===== src/rtl/tts_pkg.sv =====
// Shared types and sizing helpers for the truth-table sequencer.
// State encoding, vector count and mismatch-counter width.
package tts_pkg;

    typedef enum logic [2:0] {
        S_IDLE,
        S_DRIVE,
        S_SETTLE,
        S_SAMPLE,
        S_DONE
    } state_t;

    localparam int N_IN_DEF = 3;

    function automatic int nvec(input int n_in);
        return 1 << n_in;
    endfunction

    function automatic int cnt_w(input int n_in);
        return $clog2((1 << n_in) + 1);
    endfunction

endpackage


===== src/rtl/truth_table_sequencer_if.sv =====
// Host-side bundle of the truth-table sequencer.
// master = host/testbench, slave = sequencer.
interface truth_table_sequencer_if
    import tts_pkg::*;
#(
    parameter int N_IN = N_IN_DEF
) ();

    localparam int NVEC = nvec(N_IN);
    localparam int CW   = cnt_w(N_IN);

    logic            start;
    logic [NVEC-1:0] expected;
    logic [NVEC-1:0] care_mask;
    logic            busy;
    logic            done;
    logic [NVEC-1:0] result;
    logic            pass;
    logic [CW-1:0]   mismatch_cnt;

    modport master (
        output start, expected, care_mask,
        input  busy, done, result, pass, mismatch_cnt
    );

    modport slave (
        input  start, expected, care_mask,
        output busy, done, result, pass, mismatch_cnt
    );

endinterface


===== src/rtl/tts_settle_timer.sv =====
// Settle-window countdown for the truth-table sequencer.
// load presets SETTLE-1; expired is high on the last settle cycle.
module tts_settle_timer #(
    parameter int SETTLE = 1
) (
    input  logic clk,
    input  logic rst,
    input  logic load,
    input  logic en,
    output logic expired
);

    localparam int W = (SETTLE > 1) ? $clog2(SETTLE) : 1;

    logic [W-1:0] cnt;

    // Preset on load, count down while the settle state is active
    always_ff @(posedge clk or posedge rst) begin
        if (rst) begin
            cnt <= '0;
        end else if (load) begin
            cnt <= W'(SETTLE - 1);
        end else if (en && cnt != '0) begin
            cnt <= cnt - 1'b1;
        end
    end

    assign expired = (cnt == '0);

endmodule


===== src/rtl/truth_table_sequencer.sv =====
// Exhaustive stimulus sweep of a small logic function with
// observed-vs-expected truth table comparison under a care mask.
module truth_table_sequencer
    import tts_pkg::*;
#(
    parameter int N_IN   = N_IN_DEF,
    parameter int SETTLE = 1
) (
    input  logic                    clk,
    input  logic                    rst,
    truth_table_sequencer_if.slave  host,
    input  logic                    p_in,
    output logic [N_IN-1:0]         vec_out
);

    localparam int NVEC = nvec(N_IN);
    localparam int CW   = cnt_w(N_IN);

    state_t          state;
    state_t          state_nxt;
    logic [NVEC-1:0] exp_q;
    logic [NVEC-1:0] care_q;
    logic [NVEC-1:0] result_q;
    logic [CW-1:0]   cnt_q;
    logic            pass_q;
    logic            tmr_load;
    logic            tmr_en;
    logic            tmr_exp;
    logic            last_vec;
    logic            hit;

    assign last_vec = (vec_out == N_IN'(NVEC - 1));
    assign hit      = care_q[vec_out] && (p_in != exp_q[vec_out]);

    generate
        if (SETTLE > 0) begin : g_tmr
            tts_settle_timer #(
                .SETTLE (SETTLE)
            ) u_tmr (
                .clk     (clk),
                .rst     (rst),
                .load    (tmr_load),
                .en      (tmr_en),
                .expired (tmr_exp)
            );
        end else begin : g_no_tmr
            logic unused_tmr;
            assign unused_tmr = &{1'b0, tmr_load, tmr_en};
            assign tmr_exp    = 1'b1;
        end
    endgenerate

    // State register
    always_ff @(posedge clk or posedge rst) begin
        if (rst) begin
            state <= S_IDLE;
        end else begin
            state <= state_nxt;
        end
    end

    // Next-state decode and settle timer control
    always_comb begin
        state_nxt = state;
        tmr_load  = 1'b0;
        tmr_en    = 1'b0;
        unique case (state)
            S_IDLE: begin
                if (host.start) begin
                    state_nxt = S_DRIVE;
                end
            end
            S_DRIVE: begin
                tmr_load  = 1'b1;
                state_nxt = (SETTLE == 0) ? S_SAMPLE : S_SETTLE;
            end
            S_SETTLE: begin
                tmr_en = 1'b1;
                if (tmr_exp) begin
                    state_nxt = S_SAMPLE;
                end
            end
            S_SAMPLE: begin
                state_nxt = last_vec ? S_DONE : S_DRIVE;
            end
            S_DONE: begin
                state_nxt = S_IDLE;
            end
            default: begin
                state_nxt = S_IDLE;
            end
        endcase
    end

    // Latch the job on start, record samples and tally cared mismatches
    always_ff @(posedge clk or posedge rst) begin
        if (rst) begin
            exp_q    <= '0;
            care_q   <= '0;
            result_q <= '0;
            cnt_q    <= '0;
            pass_q   <= 1'b0;
            vec_out  <= '0;
        end else if (state == S_IDLE) begin
            if (host.start) begin
                exp_q    <= host.expected;
                care_q   <= host.care_mask;
                result_q <= '0;
                cnt_q    <= '0;
                pass_q   <= 1'b0;
                vec_out  <= '0;
            end
        end else if (state == S_SAMPLE) begin
            result_q[vec_out] <= p_in;
            if (hit) begin
                cnt_q <= cnt_q + 1'b1;
            end
            if (last_vec) begin
                // final sample folded in so pass is valid in DONE
                pass_q <= (cnt_q == '0) && !hit;
            end else begin
                vec_out <= vec_out + 1'b1;
            end
        end
    end

    assign host.busy         = (state != S_IDLE);
    assign host.done         = (state == S_DONE);
    assign host.result       = result_q;
    assign host.pass         = pass_q;
    assign host.mismatch_cnt = cnt_q;

endmodule

===== src/flat_wrapper.sv =====
// flat-port wrapper written by rule: the top's interface ports become plain ports
module truth_table_sequencer_flat import tts_pkg::*;
#(
    parameter int N_IN   = N_IN_DEF,
    parameter int SETTLE = 1
)
  (clk, rst, p_in, vec_out, host_start, host_expected, host_care_mask, host_busy, host_done, host_result, host_pass, host_mismatch_cnt);
  truth_table_sequencer_if #(.N_IN(N_IN)) host_i ();
  input  logic clk;
  input  logic rst;
  input  logic p_in;
  output logic [N_IN-1:0] vec_out;
  input wire logic [$bits(host_i.start)-1:0] host_start;
  input wire logic [$bits(host_i.expected)-1:0] host_expected;
  input wire logic [$bits(host_i.care_mask)-1:0] host_care_mask;
  output wire logic [$bits(host_i.busy)-1:0] host_busy;
  output wire logic [$bits(host_i.done)-1:0] host_done;
  output wire logic [$bits(host_i.result)-1:0] host_result;
  output wire logic [$bits(host_i.pass)-1:0] host_pass;
  output wire logic [$bits(host_i.mismatch_cnt)-1:0] host_mismatch_cnt;
  assign host_i.start = host_start;
  assign host_i.expected = host_expected;
  assign host_i.care_mask = host_care_mask;
  assign host_busy = host_i.busy;
  assign host_done = host_i.done;
  assign host_result = host_i.result;
  assign host_pass = host_i.pass;
  assign host_mismatch_cnt = host_i.mismatch_cnt;
  truth_table_sequencer #(.N_IN(N_IN), .SETTLE(SETTLE)) u_core (.clk(clk), .rst(rst), .host(host_i), .p_in(p_in), .vec_out(vec_out));
endmodule

===== config.mk =====
export PLATFORM = asap7
export DESIGN_NAME = truth_table_sequencer_flat
export DESIGN_NICKNAME = d
export VERILOG_FILES = /design/src/rtl/tts_pkg.sv /design/src/rtl/truth_table_sequencer_if.sv /design/src/rtl/tts_settle_timer.sv /design/src/rtl/truth_table_sequencer.sv /design/src/flat_wrapper.sv
export SDC_FILE = /design/constraint.sdc
export NUM_CORES = 1
export LEC_CHECK = 0
export BUFFER_PORTS_ARGS = -buffer_cell BUFx2_ASAP7_75t_R
export CORE_ASPECT_RATIO = 1.5
export CORE_MARGIN = 1
export CORE_UTILIZATION = 56
export CORNER = TC
export DETAILED_ROUTE_END_ITERATION = 7
export PLACE_DENSITY = 0.81
export SETUP_SLACK_MARGIN = 50.0
export SLEW_MARGIN = 10
export SYNTH_ARGS = -nofsm -noshare
export SYNTH_HDL_FRONTEND = slang
export SYNTH_SLANG_ARGS = --single-unit

===== constraint.sdc =====
# times in ps, capacitances in fF
create_clock -name clk -period 340 [get_ports clk]
set_clock_uncertainty 15 [all_clocks]
set_input_delay 68 -clock clk [delete_from_list [all_inputs] [get_ports clk]]
set_output_delay 68 -clock clk [all_outputs]
set_load 1 [all_outputs]

==> flow_summary.json, run 1 <==
{
  "status": "completed",
  "cts_made_buffers": 5,
  "clock_sinks": 36,
  "hold_start": "host_expected[0]",
  "synth-seq-cells": 36,
  "seq_area_um2": 13.65,
  "hp-class": "in2reg",
  "power.density_nw_per_um2": 19240,
  "dp.cells": 344,
  "p_seq_share_pct": 33.6,
  "overflow": 0,
  "cp_data_arrival_time_ps": 350,
  "syn_area_um2": 28.81,
  "wire_per_inst_um": 1.544,
  "p_clk_share_pct": 7.4,
  "synth_top_area_cell": "DFFASRHQNx1",
  "path_max_fanout": 6,
  "ctsRootBufferMaster": "BUFx2",
  "max_slew_margin_pct": 66.54,
  "rsz0062_at_grt": "yes",
  "antenna_left": 0,
  "async_flop_share_pct": 100.0,
  "dpl.hpwl_um": 417.2,
  "wl_m4_um": 51,
  "worst_slew_pin_slew_ps": 107.1,
  "portBuffers": 37,
  "drt-total-wl_um": 548,
  "core_um2": 49.92,
  "crit_path_end_kind": "flip-flop",
  "timing.final.crit_share_pct": 93.83,
  "p_sw_mw": 0.2655,
  "swShare_pct": 38.33,
  "synth_warnings": 1,
  "antennaDiodeCount": 0,
  "internal_power_mw": 0.4271,
  "stdcell_count": 355,
  "max_freq_mhz": 3135,
  "synth.distinct_cells": 23,
  "slew_violations": 0,
  "grt_pass1_vias": 2055,
  "area_growth_pct": 24.95,
  "start_kind": "flip-flop",
  "synth.most_common_cell": "DFFASRHQNx1",
  "grt_pass1_wl_um": 904,
  "m2_length_um": 168,
  "hold_viol": 0,
  "synth_area_leaders": "DFFASRHQNx1 (47%), OA21x2 (6.7%), AO21x1 (5.5%)",
  "clk_latency_ps": 50,
  "syn_avg_cell_area_um2": 0.1378,
  "cap_violations": 0,
  "r2r_start": "u_core.vec_out[1]$_DFFE_PP0P_",
  "cts.clk_slew.worst_paths_ps": 28,
  "utilization_pct": 72.11,
  "gp_congestion": 0.4906,
  "tns_ps": 0,
  "htreeDepth": 2,
  "cts_buffer_depth": 2,
  "die-area_um2": 84.72,
  "wl_m3_um": 310,
  "ctsHoldBuffers": 0,
  "critPathKind": "reg2reg",
  "drtIter0Drc": 80,
  "cts_tree": "built",
  "synthFlopType": "DFFASRHQNx1",
  "pin_count": 38,
  "fin_crit_ps": 319.0,
  "comb_power_share_pct": 59.0,
  "drc": 0,
  "via_per_inst": 6.101,
  "die_h_um": 10.78,
  "drive_gt1_share_pct": 38.83,
  "synth_cells": 209,
  "final_nets": 313,
  "ys_seq_area_share_pct": 47.37,
  "std_cell_rows": 32,
  "start_util_pct": 57.71,
  "netlist_top_cells_count": "DFFASRHQNx1 (36), INVx1 (28), OA21x2 (19)",
  "synth_top_area_share_pct": 47.37,
  "p_leak_nw": 24.97,
  "finalSetupViolCount": 0,
  "cp-startpoint": "u_core.vec_out[1]$_DFFE_PP0P_",
  "peakVddDrop_v": 0.009166,
  "grt_max_degree": 37,
  "n_fill_cell": 277,
  "required_ps": 371,
  "via_count": 2166,
  "multi_input_area_um2": 13.01,
  "drt_pass1_iterations": 4,
  "grt_util_all_layers_pct": 8.560,
  "die_w_um": 7.856
}
==> area by class of cell <==
class                           instances  area share (%)
Clock buffer                            5           1.013
Inverter                               29           3.686
Multi-Input combinational cell        132           36.13
Sequential cell                        36           37.91
Tap cell                               64           5.184
Tie cell                               36           4.374
Timing Repair Buffer                   53           11.71
==> worst paths after layout <==
path                            depth (start not counted)  slack, ps                                 endpoint
min in group asynchronous                               3         35             u_core.care_q[6]$_DFFE_PP0P_
max in group asynchronous                               3        244        u_core.host.result[5]$_DFFE_PP0P_
worst min register to register                          1         42       u_core.g_tmr.u_tmr.cnt$_DFFE_PP0P_
worst min-delay path                                    2         21              u_core.exp_q[0]$_DFFE_PP0P_
worst max register to register                          7         21  u_core.host.mismatch_cnt[3]$_DFFE_PP0P_
worst max-delay path                                    7         21  u_core.host.mismatch_cnt[3]$_DFFE_PP0P_
==> registers in the layout (all words and copies together), names as in the netlist <==
name and flops:
u_core.care_q 8, u_core.exp_q 8, u_core.host.result 8, u_core.host.mismatch_cnt 4, u_core.state 3, u_core.vec_out 3, u_core.g_tmr.u_tmr.cnt 1, u_core.host.pass 1
==> routing by layer <==
| layer | track usage, % | part of all wire [%] | vias up |
|---|---|---|---|
| M6 | 0 | 0 | 0 |
| M4 | 3.030 | 9.3 | 20 |
| M7 | 0 | 0 | - |
| M3 | 19.25 | 57 | 142 |
| M5 | 2.700 | 3.3 | 0 |
| M2 | 16.57 | 31 | 1174 |
| M1 | - | - | 830 |
==> worst max-delay path, stage by stage (launching register included) <==
cell         delay (ps)
DFFASRHQNx1          80
OR2x2                31
OA211x2              34
AO21x1               25
OR3x1                33
AO21x2               33
OA211x2              34
OR3x1                30
==> cell families (layout without fill, tap and decap cells) <==
family                 Yosys count  count (layout)  share of synthesized area (%)
AND/OR/NAND/NOR                 70              70                          21.86
AO/OA/AOI/OAI                   60              61                          21.76
buffers and inverters           41              87                          8.300
flip-flops                      36              36                          47.37
other                            1              36                         0.1518
XOR/XNOR                         1               1                         0.5567
==> per-stage QoR <==
step / cell area (um^2) / total power [mW] / hold slack (ps) / worst slack, ps
4_1_cts: 35.65 / 0.6864 / 20.64 / 22.16
6_report: 36.00 / 0.6926 / 21.48 / 20.99
2_1_floorplan: 30.34 / 0.5550 / 40.81 / 20.22
3_3_place_gp: 34.76 / 0.6090 / 44.70 / 6.384
5_1_grt: 36.00 / 0.7174 / 19.01 / 14.28
3_5_place_dp: 34.76 / 0.6149 / 44.62 / 1.665
==> power groups by stage <==
stage	sequential (mW)	clock, mW	combinational (mW)
2_1_floorplan	0.228	0	0.327
3_3_place_gp	0.241	0	0.369
3_5_place_dp	0.241	0	0.373
4_1_cts	0.232	0.0517	0.402
5_1_grt	0.236	0.0541	0.427
6_report	0.233	0.0510	0.409
==> layout by cell type (no fill, tap or decap), types with 2 or more instances in the layout <==
| cell type | n |
|---|---|
| AND2x2 | 15 |
| BUFx2 | 42 |
| BUFx6f | 2 |
| AO21x1 | 18 |
| INVx1 | 27 |
| NAND2x1 | 18 |
| OA211x2 | 8 |
| AO32x1 | 8 |
| DFFASRHQNx1 | 36 |
| OR2x2 | 7 |
| AO221x1 | 2 |
| BUFx3 | 14 |
| OR3x1 | 13 |
| NOR3x1 | 2 |
| AND3x1 | 7 |
| OA21x2 | 19 |
| NOR2x1 | 5 |
| OAI21x1 | 4 |
| TIEHIx1 | 36 |
==> repair_timing <==
| action | in CTS | in global routing |
|---|---|---|
| gates cloned | 1 | 0 |
| setup buffers | 4 | 1 |
| setup endpoints to repair | 10 | 8 |
| pin swaps | 3 | 2 |
| resized for setup | 2 | 6 |
Note: power is estimated with default switching activity, not from simulation.
==> run 2: changes to the inputs <==
- RECOVER_POWER: unset -> 100
==> run 2 against run 1 <==
  * Setup slack got worse by 5.3 ps
  * Register-to-register slack got worse by 5 ps
  * Highest routed layer unchanged
  * Die area did not move
  * Critical endpoint is now u_core.host.mismatch_cnt[1]$_DFFE_PP0P_
==> flow_summary.json, run 2 (synthesis results as in run 1) <==
{
  "status": "completed",
  "drc": 0,
  "hold_start": "host_expected[0]",
  "dpl.hpwl_um": 417.2,
  "die_h_um": 10.78,
  "hp-class": "in2reg",
  "max_slew_margin_pct": 52.06,
  "p_leak_nw": 24.31,
  "path_cells": "INVx1 > OA211x2 > AO21x1 > OR3x1 > AO21x2 > BUFx2 > NOR3x1 > OR3x1",
  "max_stage_delay_ps": 76,
  "fin_crit_ps": 324.3,
  "crit_path_end_kind": "flip-flop",
  "r2r_start": "u_core.vec_out[1]$_DFFE_PP0P_",
  "die_w_um": 7.856,
  "layout_commonest_cell": "BUFx2",
  "antenna_left": 0,
  "cp_data_arrival_time_ps": 345,
  "timing.final.crit_share_pct": 95.38,
  "grt_util_all_layers_pct": 8.560,
  "htreeDepth": 2,
  "final_cell_mix": "BUFx2 (48), DFFASRHQNx1 (36), TIEHIx1 (36)",
  "grt_pass1_wl_um": 904,
  "antennaDiodeCount": 0,
  "cts_buffer_depth": 2,
  "drtIter0Drc": 73,
  "cp-startpoint": "u_core.vec_out[1]$_DFFE_PP0P_",
  "grt_max_degree": 37,
  "power.density_nw_per_um2": 19070,
  "die-area_um2": 84.72,
  "drive_gt1_share_pct": 38.14,
  "tns_ps": 0,
  "start_util_pct": 57.71,
  "critPathKind": "reg2reg",
  "cap_violations": 0,
  "rsz0062_at_grt": "yes",
  "drt-total-wl_um": 541,
  "overflow": 0,
  "hold_viol": 0,
  "path_buf_inv": 2,
  "finalSetupViolCount": 0,
  "path_max_fanout": 8,
  "n_fill_cell": 283,
  "cts_tree": "built",
  "cp_slowest_cell": "DFFASRHQNx1",
  "drt_pass1_iterations": 3,
  "required_ps": 361,
  "pin_count": 38,
  "clock_sinks": 36,
  "crit_family": "compound AO/OA/AOI/OAI gates",
  "gp_congestion": 0.4906,
  "crit_top_cell": "OR3x1",
  "peakVddDrop_v": 0.009028,
  "via_per_inst": 5.989,
  "cts_made_buffers": 5,
  "via_count": 2126,
  "worst_slew_pin_slew_ps": 153.4,
  "cts.clk_slew.worst_paths_ps": 29,
  "core_um2": 49.92,
  "utilization_pct": 71.44,
  "std_cell_rows": 32,
  "seq_area_um2": 13.65,
  "clk_latency_ps": 50,
  "grt_pass1_vias": 2055,
  "ctsHoldBuffers": 0,
  "start_kind": "flip-flop",
  "wire_per_inst_um": 1.524,
  "final_nets": 313,
  "max_freq_mhz": 3084,
  "portBuffers": 37,
  "ctsRootBufferMaster": "BUFx2",
  "area_growth_pct": 23.79,
  "slew_violations": 0,
  "multi_input_area_um2": 12.83
}
-- run 2: cell count changes in the layout (fill, tap and decap cells not counted) --
| cell | change |
|---|---|
| BUFx2 | +6 |
| BUFx3 | -5 |
| AND2x2 | +1 |
| AND2x4 | -1 |
| AND3x1 | +1 |
| AND3x4 | -1 |
| BUFx6f | -1 |
| INVx1 | +1 |
| INVx2 | -1 |
-- run 2: routing by layer --
layer | vias to the layer above | global-route usage, % | wire length [um]
M7 | - | 0 | 0
M6 | 0 | 0 | 0
M5 | 0 | 2.700 | 18
M4 | 22 | 3.030 | 53
M3 | 118 | 19.25 | 306
M2 | 1156 | 16.57 | 164
M1 | 830 | - | -
-- run 2: per-stage QoR --
stage / instances / setup slack, ps / hold slack, ps / cell area [um^2] / power [mW]
final: 355 / 15.72 / 20.96 / 35.66 / 0.6800
after floorplan: 244 / 20.22 / 40.81 / 30.34 / 0.5550
after global placement: 344 / 6.384 / 44.70 / 34.76 / 0.6090
after CTS: 354 / 22.16 / 20.64 / 35.65 / 0.6864
after global routing: 355 / 8.312 / 19.01 / 35.66 / 0.7050
after detailed placement: 344 / 1.665 / 44.62 / 34.76 / 0.6149
-- run 2: worst paths after layout --
| path | end | slack [ps] | cells past startpoint |
|---|---|---|---|
| setup reg to reg | u_core.host.mismatch_cnt[1]$_DFFE_PP0P_ | 16 | 8 |
| hold / removal | u_core.exp_q[0]$_DFFE_PP0P_ | 21 | 2 |
| setup / recovery | u_core.host.mismatch_cnt[1]$_DFFE_PP0P_ | 16 | 8 |
| max in group asynchronous | u_core.g_tmr.u_tmr.cnt$_DFFE_PP0P_ | 227 | 3 |
| hold reg to reg | u_core.g_tmr.u_tmr.cnt$_DFFE_PP0P_ | 43 | 1 |
| min in group asynchronous | u_core.care_q[6]$_DFFE_PP0P_ | 50 | 3 |
-- run 2: repair_timing --
| action | CTS | global route |
|---|---|---|
| endpoints found under the setup margin | 10 | 8 |
| cloned | 1 | 0 |
| setup buffers | 4 | 1 |
| pin swaps | 3 | 2 |
| resized for setup | 2 | 6 |
| endpoints found under the hold margin | 0 | 0 |
-- run 2: power breakdown --
part	total [mW]	leakage [nW]	internal [mW]	switching [mW]
clock network	0.0512	0.341	0.0152	0.0360
registers	0.232	6.23	0.192	0.0396
logic	0.397	17.7	0.210	0.187
total	0.680	24.3	0.417	0.263
-- run 2: final cells by class --
| class | instances | share of cell area (%) |
|---|---|---|
| repair buffers | 53 | 11.41 |
| multi-input cells | 132 | 35.98 |
| tie cells | 36 | 4.415 |
| clock buffers | 5 | 1.022 |
| well taps | 64 | 5.233 |
| flip-flops and latches | 36 | 38.27 |
| inverters | 29 | 3.679 |
